**src/rtl/doodle_pkg.sv**
```systemverilog
// doodle_pkg: screen constants, coordinate types and motion states shared by the doodle blocks
package doodle_pkg;
    typedef logic [10:0] coord_x_t;
    typedef logic [9:0]  coord_y_t;
    typedef enum logic [1:0] {IDLE, RISE, FALL, DEAD} motion_state_e;
    localparam coord_x_t SCREEN_W = 11'd1024;
    localparam coord_y_t SCREEN_H = 10'd768;
    localparam coord_y_t DOODLE_H = 10'd80;
endpackage

```
**src/rtl/doodle_motion_if.sv**
```systemverilog
// doodle_motion_if: frame/control inputs and sprite position outputs of the doodle motion block
interface doodle_motion_if;
    import doodle_pkg::*;
    logic             frame_tick;
    logic             game_enable;
    logic             doodle_collision;
    logic [1:0][9:0]  ground;
    logic             btn_left;
    logic             btn_right;
    coord_x_t         doodle_x;
    coord_y_t         doodle_y;
    logic             doodle_fall_direction;
    logic             doodle_dead;
    logic             jump_start;
    modport master (
        output frame_tick, game_enable, doodle_collision, ground, btn_left, btn_right,
        input  doodle_x, doodle_y, doodle_fall_direction, doodle_dead, jump_start
    );
    modport slave (
        input  frame_tick, game_enable, doodle_collision, ground, btn_left, btn_right,
        output doodle_x, doodle_y, doodle_fall_direction, doodle_dead, jump_start
    );
endinterface

```
**src/rtl/doodle_motion_h_wrap_stepper.sv**
```systemverilog
// h_wrap_stepper: combinational next-x for one steering step with wrap across the screen width
module h_wrap_stepper
    import doodle_pkg::*;
#(
    parameter coord_x_t H_STEP = 11'd4
) (
    input  coord_x_t x,
    input  logic     btn_left,
    input  logic     btn_right,
    output coord_x_t x_next
);
    coord_x_t right;
    assign right = x + H_STEP;
    assign x_next = (btn_right && !btn_left) ? ((right >= SCREEN_W) ? right - SCREEN_W : right) :
                    (btn_left && !btn_right) ? ((x < H_STEP) ? x + SCREEN_W - H_STEP : x - H_STEP) :
                    x;
endmodule

```
**src/rtl/doodle_motion.sv**
```systemverilog
// doodle_motion: per-frame jump/fall physics and wrapped steering for the doodle sprite.
// Define DOODLE_SCREEN_FLOOR_EN to bounce off the bottom edge instead of dying.
module doodle_motion
    import doodle_pkg::*;
#(
    parameter logic [5:0] JUMP_V     = 6'd20,
    parameter logic [5:0] GRAVITY    = 6'd1,
    parameter logic [5:0] MAX_FALL_V = 6'd24,
    parameter coord_x_t   H_STEP     = 11'd4,
    parameter coord_x_t   START_X    = 11'd480,
    parameter coord_y_t   START_Y    = 10'd600
) (
    input logic           clk,
    input logic           rst,
    doodle_motion_if.slave bus
);
    motion_state_e st;
    logic [5:0]    v;
    logic [5:0]    v_dn;
    logic [5:0]    v_up;
    logic [10:0]   y_sum;
    coord_y_t      y_rise;
    coord_x_t      x_step;
    logic          ground_x_unused;

    h_wrap_stepper #(.H_STEP(H_STEP)) u_hw (
        .x(bus.doodle_x),
        .btn_left(bus.btn_left),
        .btn_right(bus.btn_right),
        .x_next(x_step)
    );

    assign ground_x_unused = ^bus.ground[1];
    assign y_sum  = 11'(bus.doodle_y) + 11'(v);
    assign y_rise = (bus.doodle_y >= 10'(v)) ? bus.doodle_y - 10'(v) : '0;
    assign v_dn   = (v > GRAVITY) ? v - GRAVITY : '0;
    assign v_up   = (v + GRAVITY >= MAX_FALL_V) ? MAX_FALL_V : v + GRAVITY;

    // Collision wins over a coincident tick, so the FALL branch tests it first.
    always_ff @(posedge clk) begin
        if (rst) begin
            st                        <= IDLE;
            v                         <= '0;
            bus.doodle_x              <= START_X;
            bus.doodle_y              <= START_Y;
            bus.doodle_fall_direction <= 1'b0;
            bus.doodle_dead           <= 1'b0;
            bus.jump_start            <= 1'b0;
        end else begin
            bus.jump_start <= 1'b0;
            case (st)
                IDLE: if (bus.frame_tick && bus.game_enable) begin
                    st             <= RISE;
                    v              <= JUMP_V;
                    bus.jump_start <= 1'b1;
                end
                RISE: if (bus.frame_tick) begin
                    bus.doodle_y <= y_rise;
                    bus.doodle_x <= x_step;
                    v            <= v_dn;
                    if (v_dn == '0) begin
                        st                        <= FALL;
                        bus.doodle_fall_direction <= 1'b1;
                    end
                end
                FALL: if (bus.doodle_collision) begin
                    st                        <= RISE;
                    v                         <= JUMP_V;
                    bus.doodle_y              <= bus.ground[0] - DOODLE_H;
                    bus.doodle_fall_direction <= 1'b0;
                    bus.jump_start            <= 1'b1;
                end else if (bus.frame_tick) begin
                    if (y_sum >= 11'(SCREEN_H)) begin
`ifdef DOODLE_SCREEN_FLOOR_EN
                        st                        <= RISE;
                        v                         <= JUMP_V;
                        bus.doodle_y              <= SCREEN_H - DOODLE_H;
                        bus.doodle_fall_direction <= 1'b0;
                        bus.jump_start            <= 1'b1;
`else
                        st              <= DEAD;
                        bus.doodle_dead <= 1'b1;
`endif
                    end else begin
                        bus.doodle_y <= y_sum[9:0];
                        bus.doodle_x <= x_step;
                        v            <= v_up;
                    end
                end
                default: ;
            endcase
        end
    end
endmodule

```
**src/flat_wrapper.sv**
```systemverilog
// flat-port wrapper written by rule: the top's interface ports become plain ports
module doodle_motion_flat import doodle_pkg::*;
#(
    parameter logic [5:0] JUMP_V     = 6'd20,
    parameter logic [5:0] GRAVITY    = 6'd1,
    parameter logic [5:0] MAX_FALL_V = 6'd24,
    parameter coord_x_t   H_STEP     = 11'd4,
    parameter coord_x_t   START_X    = 11'd480,
    parameter coord_y_t   START_Y    = 10'd600
)
  (clk, rst, bus_frame_tick, bus_game_enable, bus_doodle_collision, bus_ground, bus_btn_left, bus_btn_right, bus_doodle_x, bus_doodle_y, bus_doodle_fall_direction, bus_doodle_dead, bus_jump_start);
  doodle_motion_if bus_i ();
  input logic clk;
  input logic rst;
  input wire logic [$bits(bus_i.frame_tick)-1:0] bus_frame_tick;
  input wire logic [$bits(bus_i.game_enable)-1:0] bus_game_enable;
  input wire logic [$bits(bus_i.doodle_collision)-1:0] bus_doodle_collision;
  input wire logic [$bits(bus_i.ground)-1:0] bus_ground;
  input wire logic [$bits(bus_i.btn_left)-1:0] bus_btn_left;
  input wire logic [$bits(bus_i.btn_right)-1:0] bus_btn_right;
  output wire logic [$bits(bus_i.doodle_x)-1:0] bus_doodle_x;
  output wire logic [$bits(bus_i.doodle_y)-1:0] bus_doodle_y;
  output wire logic [$bits(bus_i.doodle_fall_direction)-1:0] bus_doodle_fall_direction;
  output wire logic [$bits(bus_i.doodle_dead)-1:0] bus_doodle_dead;
  output wire logic [$bits(bus_i.jump_start)-1:0] bus_jump_start;
  assign bus_i.frame_tick = bus_frame_tick;
  assign bus_i.game_enable = bus_game_enable;
  assign bus_i.doodle_collision = bus_doodle_collision;
  assign bus_i.ground = bus_ground;
  assign bus_i.btn_left = bus_btn_left;
  assign bus_i.btn_right = bus_btn_right;
  assign bus_doodle_x = bus_i.doodle_x;
  assign bus_doodle_y = bus_i.doodle_y;
  assign bus_doodle_fall_direction = bus_i.doodle_fall_direction;
  assign bus_doodle_dead = bus_i.doodle_dead;
  assign bus_jump_start = bus_i.jump_start;
  doodle_motion #(.JUMP_V(JUMP_V), .GRAVITY(GRAVITY), .MAX_FALL_V(MAX_FALL_V), .H_STEP(H_STEP), .START_X(START_X), .START_Y(START_Y)) u_core (.clk(clk), .rst(rst), .bus(bus_i));
endmodule
```
**config.mk**
```make
export PLATFORM = ihp-sg13g2
export DESIGN_NAME = doodle_motion_flat
export DESIGN_NICKNAME = d
export VERILOG_FILES = /design/src/rtl/doodle_pkg.sv /design/src/rtl/doodle_motion_if.sv /design/src/rtl/doodle_motion_h_wrap_stepper.sv /design/src/rtl/doodle_motion.sv /design/src/flat_wrapper.sv
export SDC_FILE = /design/constraint.sdc
export NUM_CORES = 1
export LEC_CHECK = 0
export ABC_AREA = 1
export BUFFER_PORTS_ARGS = -buffer_cell sg13g2_buf_1
export CAP_MARGIN = 20
export CORE_MARGIN = 35
export CORE_UTILIZATION = 45
export DETAILED_ROUTE_END_ITERATION = 8
export PLACE_DENSITY = 0.69
export SYNTH_ARGS = -nofsm -noshare
export SYNTH_HDL_FRONTEND = slang
export SYNTH_SLANG_ARGS = --single-unit
export TNS_END_PERCENT = 50
```
**constraint.sdc**
```tcl
create_clock -name clk -period 1.68 [get_ports clk]
set_clock_uncertainty 0.15 [all_clocks]
set_input_delay 0.336 -clock clk [delete_from_list [all_inputs] [get_ports clk]]
set_output_delay 0.336 -clock clk [all_outputs]
set_load 0.02 [all_outputs]
```
; Word level (Yosys, flattened, before mapping)
; Index checks and enable logic that the tools add are counted.
[totals]
regBits = 32
inputBits = 27
output_inout_bits = 24
word_cells = 88
[classes]
addsub = 10
order_cmp = 6
n_eq_ne = 12
mux = 37
bitwise_logic = 1
reduce_logical = 15
[ops]
columns = operator, n
row1 = 2-to-1 mux 11 bit, 8
row2 = 2-to-1 mux 10 bit, 5
row3 = 2-to-1 mux 6 bit, 7
row4 = one-hot mux 11 bit (2 select lines), 1
row5 = subtractor 11 x 3 -> 11 bit (second input constant), 2
row6 = one-hot mux 10 bit (2 select lines), 1
row7 = one-hot mux 6 bit (3 select lines), 1
row8 = 2-to-1 mux 2 bit, 6
row9 = AND reduction 4 bit, 3
row10 = adder 10 x 6 -> 11 bit, 1
row11 = adder 11 bit (second input constant), 1
row12 = adder 11 x 3 -> 11 bit (second input constant), 1
row13 = >= comparator 11 x 10 -> 1 bit (second input constant), 1
row14 = >= comparator 11 bit (second input constant), 1
row15 = less-than comparator 11 x 3 -> 1 bit (second input constant), 1
row16 = subtractor 11 bit (second input constant), 1
row17 = >= comparator 10 x 6 -> 1 bit, 1
row18 = inequality test 2 bit (second input constant), 5
row19 = AND reduction 5 bit, 2
row20 = subtractor 10 x 6 -> 10 bit, 1
row21 = subtractor 10 x 7 -> 10 bit (second input constant), 1
row22 = adder 6 x 1 -> 6 bit (second input constant), 1
row23 = >= comparator 6 x 5 -> 1 bit (second input constant), 1
row24 = > comparator 6 x 1 -> 1 bit (second input constant), 1
row25 = other kinds (17), 27

; Logic depth before layout (Yosys ltp)
; Gate-level depths: netlist of the first run.
[depth]
word_depth = 9
ltp_mapped = 19
mapped_depth_nobuf = 18

; Hierarchy
; A second synthesis of the first run with hierarchy kept.
[hier_totals]
hier_cells = 408
area_unflattened_um2 = 4815.3
[modules_own_cells]
columns = module, instances, cells_per_inst, area_each_um2, seq_area_each_um2
row1 = doodle_motion, 1, 359, 4365.3, 1567.6
row2 = h_wrap_stepper, 1, 49, 450.0, 0.0

; Worst setup path before layout of the first run
; OpenSTA, ideal clock, no wires.
[synth_path]
kind = register -> register
startpoint = register, netlist name u_core.bus.doodle_y[0]
endpoint = register, netlist name u_core.bus.doodle_y[3]
setup_ps = 119
arrival_time_ps = 1464
t_required_ps = 1411
slack_ps = -53
path_stages_with_launch = 20
n_path_buf = 1
synth_period_minus_slack_ps = 1733
path_cell_list = dfrbpq_1 > nand2_2 > o21ai_1 > nand2_2 > nand2_2 > nand2_2 > nand2_2 > nand2_2 > nand2_2 > nand2_2 > nand2_2 > nand3_1 > nand2_2 > nand3_1 > nand2_2 > buf_8 > nor2b_2 > nand2_2 > nand2_2 > nand2_2
[synth_via]
elab_chain_cells = 5
elab_cells_between_ends = 12
cone_classes = add/sub (2) / order compare (2) / eq/ne (1) / mux (6) / reduce/logical (1)
[synth_lines]
columns = element
row1 = "parallel branches: the longest is 5 deep, another holds adder 10 x 6 -> 11 bit"
; Several ways; the timed one is not identified. The select of a mux whose other input is x is not followed.
; A chain may end at the register's enable or synchronous reset.

; Final worst setup path of the first run
[layout_path]
startpoint = register, netlist name u_core.bus.doodle_y[2]
endpoint = register, netlist name u_core.bus.doodle_y[8]
[layout_via]
elab_chain_cells = 5
elab_cells_between_ends = 12
cone_classes = add/sub (2) / order compare (2) / eq/ne (1) / mux (6) / reduce/logical (1)
[layout_lines]
columns = element
row1 = "parallel branches: the longest is 5 deep, another holds adder 10 x 6 -> 11 bit"
; Several ways; the timed one is not identified. The select of a mux whose other input is x is not followed.

==> impl_metrics.tcl, run 1 <==
set metrics [dict create \
    h-tree-depth 3 \
    reg2reg_from "u_core.bus.doodle_y[2]" \
    hold_ws_ps 139.2 \
    rows 25 \
    final_common_cell "buf_1" \
    dr_wl_metal4_um 486 \
    clkSlewWorstSetupHoldPaths_ps 40 \
    status "finished with violations" \
    cp-start-kind "flip-flop" \
    fmax_mhz 544.9 \
    min_from "u_core.bus.doodle_x[10]" \
    reg2reg_slack_ps -160 \
    irDropWorstVdd_v 0.008275 \
    grt_pass1_wl_um 17680 \
    synthCells 356 \
    setup_viol 26 \
    cp.required_ps 1630 \
    drv_cap 0 \
    p_int_mw 2.219 \
    portBuffers 38 \
    routed_wl_um 11370 \
    drt-initial-drc-count 201 \
    synth_area_mm2 0.004331 \
    pre_cts_ws_ps -107.0 \
    cts.sinks 30 \
    layout-drive-gt1-share_pct 16.70 \
    initial_core_util_pct 46.80 \
    pin_count 51 \
    crit_slowest_cell "dfrbpq_2" \
    wl_per_cell_um 20.42 \
    tns_ps -2157 \
    drtPass1Iterations 5 \
    p_leak_nw 228.8 \
    crit_path_end_kind "flip-flop" \
    relSlewSlack_pct 89.59 \
    final_cells 557 \
    wl_metal3_um 4936 \
    seqPwrFrac_pct 35.1 \
    setup_slack_ps -155.3 \
    switching_share_pct 37.28 \
    cp-endpoint "u_core.bus.doodle_y[8]" \
    overflow 0 \
    tightest_slew_ps 261.0 \
    antenna_found_initial 0 \
    yosys_warnings 1 \
    die_y_um 168.1 \
    ys_seq_area_share_pct 33.94 \
    fin_nets 580 \
    dp_cells 479 \
    grt_max_degree 9 \
    ant_nets 0 \
    reg2reg_depth 19 \
    period_share_pct 109.2 \
    power_density_mw_per_mm2 579.1 \
    clk_latency_ps 230 \
    ys_types 30 \
    finalPower_mw 3.538 \
    crit_chain "xor2_1 -> buf_2 -> nand2_2 -> nand2_2 -> nand2_2 -> nand2_2 -> nand2_2 -> nand2_2 -> nand2_2 -> nand2_2 -> nand3_1 -> nand2_2 -> nand3_1 -> buf_1 -> nand2_2 -> inv_4 -> buf_8 -> o21ai_1 -> nor2_1" \
    diodes 0 \
    top_layer_used "Metal5" \
    switchingPower_mw 1.319 \
    drt-metal2-wl_um 5909 \
    holdBufCountCts 0 \
    report.final.slew_viol_count 0 \
    hold_path.class "flip-flop to flip-flop" \
    core_mm2 0.009253 \
    crit_top_cell "nand2_2" \
    rsz0062_at_grt "true" \
    dpl.hpwl_um 8019 \
    grt_pass1_vias 2817 \
    drv_fanout 0 \
    worstSetupStartpoint "u_core.bus.doodle_y[2]" \
    cts_root_buf "buf_4" \
    via_count 2946 \
    synth_area_per_cell_um2 12.17 \
    ys_seq_elements 30 \
    violations "setup timing" \
    crit_fanout 4 \
    tap_cells 0 \
    route.detailed.drc 0 \
    cp_data_arrival_time_ps 1790 \
    critPathKind "flip-flop to flip-flop" \
    final_cell_mix "buf_1 (152), nand2_1 (50), nor2_1 (49)" \
    track_usage_pct 5.355 \
    area_delta_synth_final_pct 41.06 \
    die_w_um 168.1 \
    routed_via_density 5.289 \
    p_clk_share_pct 12.1 \
    min_period_ps 1835 \
    place_congestion 0.5070 \
    die_area_mm2 0.02826 \
    hold_violations 0 \
    cts_tree "done" \
    clock_path_buffers 2 \
    cpPeakStageDelay_ps 200 \
    numCtsBuffers 9 \
    comb_power_share_pct 52.7 \
    timing.rr.end "u_core.bus.doodle_y[8]" \
]
synth_stat cells (all sizes together):
cell / instances / area [µm²]
nand2: 82 / 671.3
nor2: 58 / 428.2
a21oi: 41 / 377.4
inv: 37 / 208.7
dfrbpq: 30 / 1470
nand3: 19 / 172.4
xnor2: 14 / 203.2
nand2b: 13 / 123.4
nor3: 13 / 132.5
o21ai: 13 / 117.9
xor2: 9 / 130.6
buf: 7 / 83.46
a22oi: 5 / 54.24
nor2b: 3 / 30.84
a21o: 2 / 25.40
and2: 2 / 18.14
nand3b: 2 / 25.40
nand4: 2 / 21.77
nor4: 2 / 21.77
tiehi: 1 / 7.258
tielo: 1 / 7.258
critical path, delay by kind of cell (launching register included):
family	cells	cell delay (ps)
AOI/OAI and AO/OA	1	100
xor gates and xnor gates	1	130
buffers and inverters	4	320
DFF	1	200
and+or+nand+nor	13	790
worst min path at each step:
| stage | endpoint | slack (ps) | cells after the start |
|---|---|---|---|
| final | u_core.bus.doodle_x[10] | 140 | 2 |
| after global routing | u_core.bus.doodle_x[10] | 150 | 2 |
| after CTS | u_core.bus.doodle_x[10] | 140 | 2 |
| after detailed placement | u_core.bus.doodle_x[10] | 120 | 2 |
| after global placement | u_core.bus.doodle_x[10] | 120 | 2 |
| after floorplan | u_core.st[1] | 140 | 2 |
logic make-up after synthesis:
| family | synth area share, % |
|---|---|
| simple gates | 38.00 |
| compound gates | 13.28 |
| buf+inv | 6.745 |
| flops | 33.94 |
| xor+xnor | 7.709 |
| other cells | 0.3352 |
sequential cells by signal, summed over array words and instances (netlist names):
name and cells:
u_core.bus.doodle_x 9, u_core.bus.jump_start 1, u_core.st 2, u_core.bus.doodle_fall_direction 1, u_core.bus.doodle_dead 1, u_core.bus.doodle_y 10, u_core.v 6
power by group through the flow:
stage / combinational, mW / clock, mW / sequential (mW)
2_1_floorplan: 0.875 / 0 / 1.31
3_3_place_gp: 1.36 / 0 / 1.25
3_5_place_dp: 1.39 / 0 / 1.25
4_1_cts: 1.71 / 0.440 / 1.24
5_1_grt: 2.05 / 0.480 / 1.26
6_report: 1.87 / 0.429 / 1.24
area by class of cell:
cell class	instances	area (µm²)
fill	492	3144
multi-input combinational	280	2703
sequential	30	1481
timing repair buffer	163	1312
tie	32	232.2
inverter	37	210.5
clock buffer	13	159.7
clock inverter	2	10.89
metal layers:
metal / track usage, % / vias to the layer above
Metal1: - / 1535
Metal2: 13.35 / 1305
Metal3: 8.556 / 101
Metal4: 0 / 5
Metal5: 0 / -
per-stage QoR:
step / util (%) / cell area [µm²]
floorplan: - / 4556
global placement: 56.82 / 5258
detailed placement: 56.82 / 5258
CTS: 64.59 / 5977
global route: 66.02 / 6109
finish: 66.02 / 6109
timing repair:
| action | CTS | global route |
|---|---|---|
| cloned | 0 | 0 |
| resized for setup | 29 | 16 |
| setup buffers | 59 | 8 |
| hold endpoints to repair | 0 | 0 |
| pin swaps | 10 | 18 |
| endpoints found under the setup margin | 19 | 28 |
No activity file was read; power rests on OpenSTA's default activity.
==> inputs of run 2 (changes only) <==
==> constraint.sdc (replaced) <==
create_clock -name clk -period 1.68 [get_ports clk]
set_clock_uncertainty 0.15 [all_clocks]
set_input_delay 0.504 -clock clk [delete_from_list [all_inputs] [get_ports clk]]
set_output_delay 0.504 -clock clk [all_outputs]
set_load 0.02 [all_outputs]
==> impl_metrics.tcl, run 2 (same netlist as run 1, synthesis figures left out) <==
set metrics [dict create \
    drv_cap 0 \
    worstPathBufferInverterCount 2 \
    dr_wl_metal4_um 657 \
    cp_data_arrival_time_ps 1760 \
    pre_cts_ws_ps -108.7 \
    crit_slowest_cell "dfrbpq_2" \
    grt_pass1_wl_um 16420 \
    drt-initial-drc-count 151 \
    portBuffers 38 \
    p_int_mw 2.134 \
    period_share_pct 107.4 \
    clkSlewWorstSetupHoldPaths_ps 40 \
    largest_reg_flops 10 \
    layout-drive-gt1-share_pct 15.98 \
    status "finished with violations" \
    crit_path_end_kind "flip-flop" \
    diodes 0 \
    holdPathStages 2 \
    initial_core_util_pct 46.80 \
    cts_tree "done" \
    violations "setup timing" \
    track_usage_pct 5.047 \
    rows 25 \
    final_area_mm2 0.006056 \
    top_regs "u_core.bus.doodle_y: 10 flops, u_core.bus.doodle_x: 9 flops, u_core.v: 6 flops" \
    h-tree-depth 3 \
    reg2reg_depth 20 \
    dp_cells 486 \
    routed_via_density 5.149 \
    final_cells 557 \
    antenna_found_initial 0 \
    cp-start-kind "flip-flop" \
    die_y_um 168.1 \
    cts_root_buf "buf_4" \
    switchingPower_mw 1.223 \
    wl_per_cell_um 19.20 \
    regMostFlops "u_core.bus.doodle_y" \
    cpPeakStageDelay_ps 220 \
    die_w_um 168.1 \
    seqPwrFrac_pct 36.9 \
    final_common_cell "buf_1" \
    tightest_slew_ps 281.5 \
    ant_nets 0 \
    fmax_mhz 554.0 \
    drt-metal2-wl_um 5325 \
    core_mm2 0.009253 \
    crit_top_cell "nand2_2" \
    holdBufCountCts 0 \
    nFillCells 498 \
    fin_nets 579 \
    clk_latency_ps 230 \
    routed_wl_um 10700 \
    numCtsBuffers 9 \
    hold_violations 0 \
    drtPass1Iterations 4 \
    pin_count 51 \
    die_area_mm2 0.02826 \
    dpl_cell_area_mm2 0.005316 \
    critPathKind "flip-flop to flip-flop" \
    irDropWorstVdd_v 0.004267 \
    route.detailed.drc 0 \
    cp.required_ps 1630 \
    dpl.hpwl_um 7820 \
    tap_cells 0 \
    final_cell_mix "buf_1 (151), nand2_1 (49), nor2_1 (48)" \
    switching_share_pct 36.44 \
    p_leak_nw 228.7 \
    report.final.slew_viol_count 0 \
    cts.sinks 30 \
    relSlewSlack_pct 88.77 \
    power_density_mw_per_mm2 554.4 \
    drv_fanout 0 \
    area_delta_synth_final_pct 39.84 \
    crit_chain "nor2_2 -> o21ai_1 -> nand2_2 -> nand2_2 -> nand2_2 -> nand2_2 -> nand2_2 -> nand2_2 -> nand2_2 -> nand2_2 -> nand3_1 -> nand2_2 -> nand3_1 -> buf_1 -> nand2_2 -> buf_8 -> nor2b_2 -> nand2_2 -> nand2_2 -> nand2_2" \
    rsz0062_at_grt "true" \
    comb_power_share_pct 50.5 \
    via_count 2868 \
    clock_path_buffers 2 \
    setup_slack_ps -125.0 \
    overflow 0 \
    hold_path.class "flip-flop to flip-flop" \
    grt_max_degree 9 \
    grt_pass1_vias 2742 \
    p_clk_share_pct 12.6 \
    crit_fanout 8 \
    cp.depth 20 \
    min_period_ps 1805 \
    setup_viol 26 \
    crit_family "simple AND/OR/NAND/NOR gates" \
    place_congestion 0.5062 \
    wl_metal3_um 4706 \
]
## run 2: changes by cell type in the layout (fill, tap and decap cells not counted), moves of 2 or more
cell     delta
buf_8       -2
a21oi_1     +2
nor3_1      +2
a21oi_2     -2
buf_2       +3
nor3_2      -2
## run 2: worst reg2reg max path, stage by stage, from the launching register on
cell,delay (ps)
dfrbpq_2,220
nor2_2,40
o21ai_1,190
nand2_2,100
nand2_2,50
nand2_2,50
nand2_2,40
nand2_2,50
nand2_2,40
nand2_2,50
nand2_2,40
nand3_1,90
nand2_2,60
nand3_1,100
buf_1,100
nand2_2,60
buf_8,110
nor2b_2,30
nand2_2,30
nand2_2,50
nand2_2,30
## run 2: area by class of cell
class	count	area [µm²]	share of cell area [%]
Multi-Input combinational cell	280	2682	44.28
Timing Repair Buffer	162	1277	21.09
Sequential cell	30	1479	24.42
Inverter	37	208.7	3.445
Clock buffer	14	166.9	2.756
Tie cell	32	232.2	3.835
Clock inverter	2	10.89	0.1797
## run 2: path summary, 6_finish.rpt
check                                              from  slack [ps]                      end
worst min register to register  u_core.bus.doodle_x[10]         130  u_core.bus.doodle_x[10]
worst min-delay path            u_core.bus.doodle_x[10]         130  u_core.bus.doodle_x[10]
worst max-delay path             u_core.bus.doodle_y[1]        -120   u_core.bus.doodle_y[3]
worst max register to register   u_core.bus.doodle_y[1]        -120   u_core.bus.doodle_y[3]
## run 2: repair_timing
| action | CTS | global route |
|---|---|---|
| hold endpoints to repair | 0 | 0 |
| setup endpoints to repair | 20 | 28 |
| pin swaps | 12 | 16 |
| gates resized for setup | 17 | 20 |
| setup buffers | 48 | 10 |
## run 2: power groups by stage
stage | combinational (mW) | sequential [mW] | clock, mW
final | 1.69 | 1.24 | 0.423
after global routing | 1.87 | 1.25 | 0.477
after CTS | 1.60 | 1.24 | 0.439
after detailed placement | 1.39 | 1.25 | 0
after global placement | 1.37 | 1.24 | 0
after floorplan | 0.875 | 1.31 | 0
## run 2: metrics by stage
stage | setup TNS, ps | power [mW] | hold slack, ps | utilization, %
5_1_grt | -4849 | 3.605 | 149.3 | 65.45
3_3_place_gp | -599.1 | 2.613 | 116.1 | 57.45
4_1_cts | -638.8 | 3.278 | 131.2 | 63.96
3_5_place_dp | -1010 | 2.639 | 119.2 | 57.45
6_report | -1946 | 3.358 | 134.2 | 65.45
2_1_floorplan | 0 | 2.184 | 144.6 | -
## run 2: metal layers
metal	vias to the layer above	track usage (%)	part of all wire, %
Metal3	111	8.385	44
Metal2	1218	12.10	50
Metal5	-	0	0.056
Metal4	2	0.07728	6.1
Metal1	1537	-	-
==> inputs of run 3 (changes only) <==
--- a/config.mk
+++ b/config.mk
@@ -11,7 +11,7 @@
 export CORE_MARGIN = 35
 export CORE_UTILIZATION = 45
 export DETAILED_ROUTE_END_ITERATION = 8
-export PLACE_DENSITY = 0.69
+export PLACE_DENSITY = 0.67
 export SYNTH_ARGS = -nofsm -noshare
 export SYNTH_HDL_FRONTEND = slang
 export SYNTH_SLANG_ARGS = --single-unit
==> constraint.sdc (replaced) <==
create_clock -name clk -period 2.2 [get_ports clk]
set_clock_uncertainty 0.15 [all_clocks]
set_input_delay 0.66 -clock clk [delete_from_list [all_inputs] [get_ports clk]]
set_output_delay 0.66 -clock clk [all_outputs]
set_load 0.02 [all_outputs]
==> impl_metrics.tcl, run 3 (same netlist as run 1, synthesis figures left out) <==
set metrics [dict create \
    multiInputGateArea_mm2 0.002555 \
    drt-initial-drc-count 105 \
    wl_per_cell_um 21.23 \
    drv_cap 0 \
    min_period_ps 1992 \
    pre_cts_ws_ps 111.9 \
    largest_reg_flops 10 \
    holdBufCountCts 0 \
    tightest_slew_ps 301.1 \
    portBuffers 38 \
    cp_data_arrival_time_ps 1950 \
    top_usage_layer "Metal2" \
    numCtsBuffers 9 \
    nFillCells 582 \
    critPathKind "flip-flop to flip-flop" \
    tap_cells 0 \
    dpl.hpwl_um 7513 \
    dr_wl_metal4_um 398 \
    drv_fanout 0 \
    wl_metal3_um 4184 \
    layout-drive-gt1-share_pct 10.00 \
    core_mm2 0.009253 \
    setup_slack_ps 207.6 \
    grtUsagemetal3_pct 7.175 \
    overflow 0 \
    clock_path_buffers 2 \
    hold_violations 0 \
    area_delta_synth_final_pct 14.96 \
    clkSlewWorstSetupHoldPaths_ps 40 \
    track_usage_pct 4.516 \
    initial_core_util_pct 46.80 \
    cts.sinks 30 \
    cts_tree "done" \
    p_leak_nw 278.3 \
    fin_nets 467 \
    route.detailed.drc 0 \
    ant_nets 0 \
    tns_ps 0 \
    hold_path.class "flip-flop to flip-flop" \
    use_metal2_pct 11.31 \
    cp.required_ps 2160 \
    die_y_um 168.1 \
    use_metal4_pct 0 \
    report.final.slew_viol_count 0 \
    top_regs "u_core.bus.doodle_y: 10 flops, u_core.bus.doodle_x: 9 flops, u_core.v: 6 flops" \
    clk_latency_ps 220 \
    diodes 0 \
    regArea_mm2 0.001475 \
    crit_fanout 7 \
    fmax_mhz 501.9 \
    final_common_cell "nand2_1" \
    status "finished clean" \
    via_count 2422 \
    relSlewSlack_pct 87.99 \
    die_w_um 168.1 \
    final_cell_mix "nand2_1 (61), nor2_1 (56), buf_1 (48)" \
    grt_max_degree 9 \
    cts_root_buf "buf_4" \
    grt_pass1_vias 2397 \
    drt-metal2-wl_um 4734 \
    regMostFlops "u_core.bus.doodle_y" \
    grt_pass1_wl_um 14720 \
    cp-start-kind "flip-flop" \
    place_congestion 0.4943 \
    rsz0062_at_grt "false" \
    h-tree-depth 3 \
    period_share_pct 90.56 \
    routed_wl_um 9341 \
    power_density_mw_per_mm2 433.4 \
    antenna_found_initial 0 \
    routed_via_density 5.505 \
    crit_path_end_kind "flip-flop" \
    rows 25 \
    drtPass1Iterations 4 \
    finalPower_mw 2.158 \
    pin_count 51 \
    setup_viol 0 \
    irDropWorstVdd_v 0.004902 \
    die_area_mm2 0.02826 \
]
-- run 3: path summary, 6_finish.rpt --
path | to | startpoint | slack [ps] | cells past startpoint
worst min register to register | u_core.bus.doodle_x[10] | u_core.bus.doodle_x[10] | 140 | 2
worst min-delay path | u_core.bus.doodle_x[10] | u_core.bus.doodle_x[10] | 140 | 2
worst max-delay path | u_core.bus.doodle_y[2] | u_core.v[2] | 210 | 17
worst max register to register | u_core.bus.doodle_y[2] | u_core.v[2] | 210 | 17
-- run 3: final cells by class --
| cell class | instances | share of cell area [%] |
|---|---|---|
| clock buffer | 9 | 2.624 |
| timing repair buffer | 50 | 7.362 |
| inverter | 37 | 4.191 |
| sequential | 30 | 29.63 |
| tie | 32 | 4.665 |
| clock inverter | 2 | 0.2187 |
| multi-input combinational | 280 | 51.31 |
-- run 3: per-stage QoR --
step	utilization, %	std cells	area, µm²	hold WS [ps]
after floorplan	-	386	4549	144.6
after global placement	52.20	429	4830	116.0
after detailed placement	52.20	429	4830	130.8
after CTS	53.73	440	4971	142.4
after global routing	53.80	440	4979	150.7
final	53.80	440	4979	140.2
-- run 3: metal layers --
layer	part of all wire [%]	vias to the layer above
Metal1	-	1300
Metal3	45	67
Metal2	51	1053
Metal5	0.26	-
Metal4	4.3	2
-- run 3: where the power goes --
part	internal [mW]	switching (mW)
registers	0.877	0.0877
clock network	0.152	0.145
logic	0.341	0.554
total	1.37	0.787
-- run 3: critical path: stages (launching register included) --
cell and delay (ps):
dfrbpq_1 270, xor2_1 200, nand2_2 100, nand2_2 50, nand2_2 50, nand2_2 40
nand2_2 60, nand2_2 50, nand2_2 70, nand2_2 60, nand3_1 90, nand2_2 70
nand3_1 120, nand2_2 130, inv_4 60, buf_1 130, o21ai_1 110, nor2_1 50
-- run 3: what timing repair did --
item	in CTS	in global routing
endpoints found under the setup margin	0	9
resized for setup	0	4
setup buffers	0	0
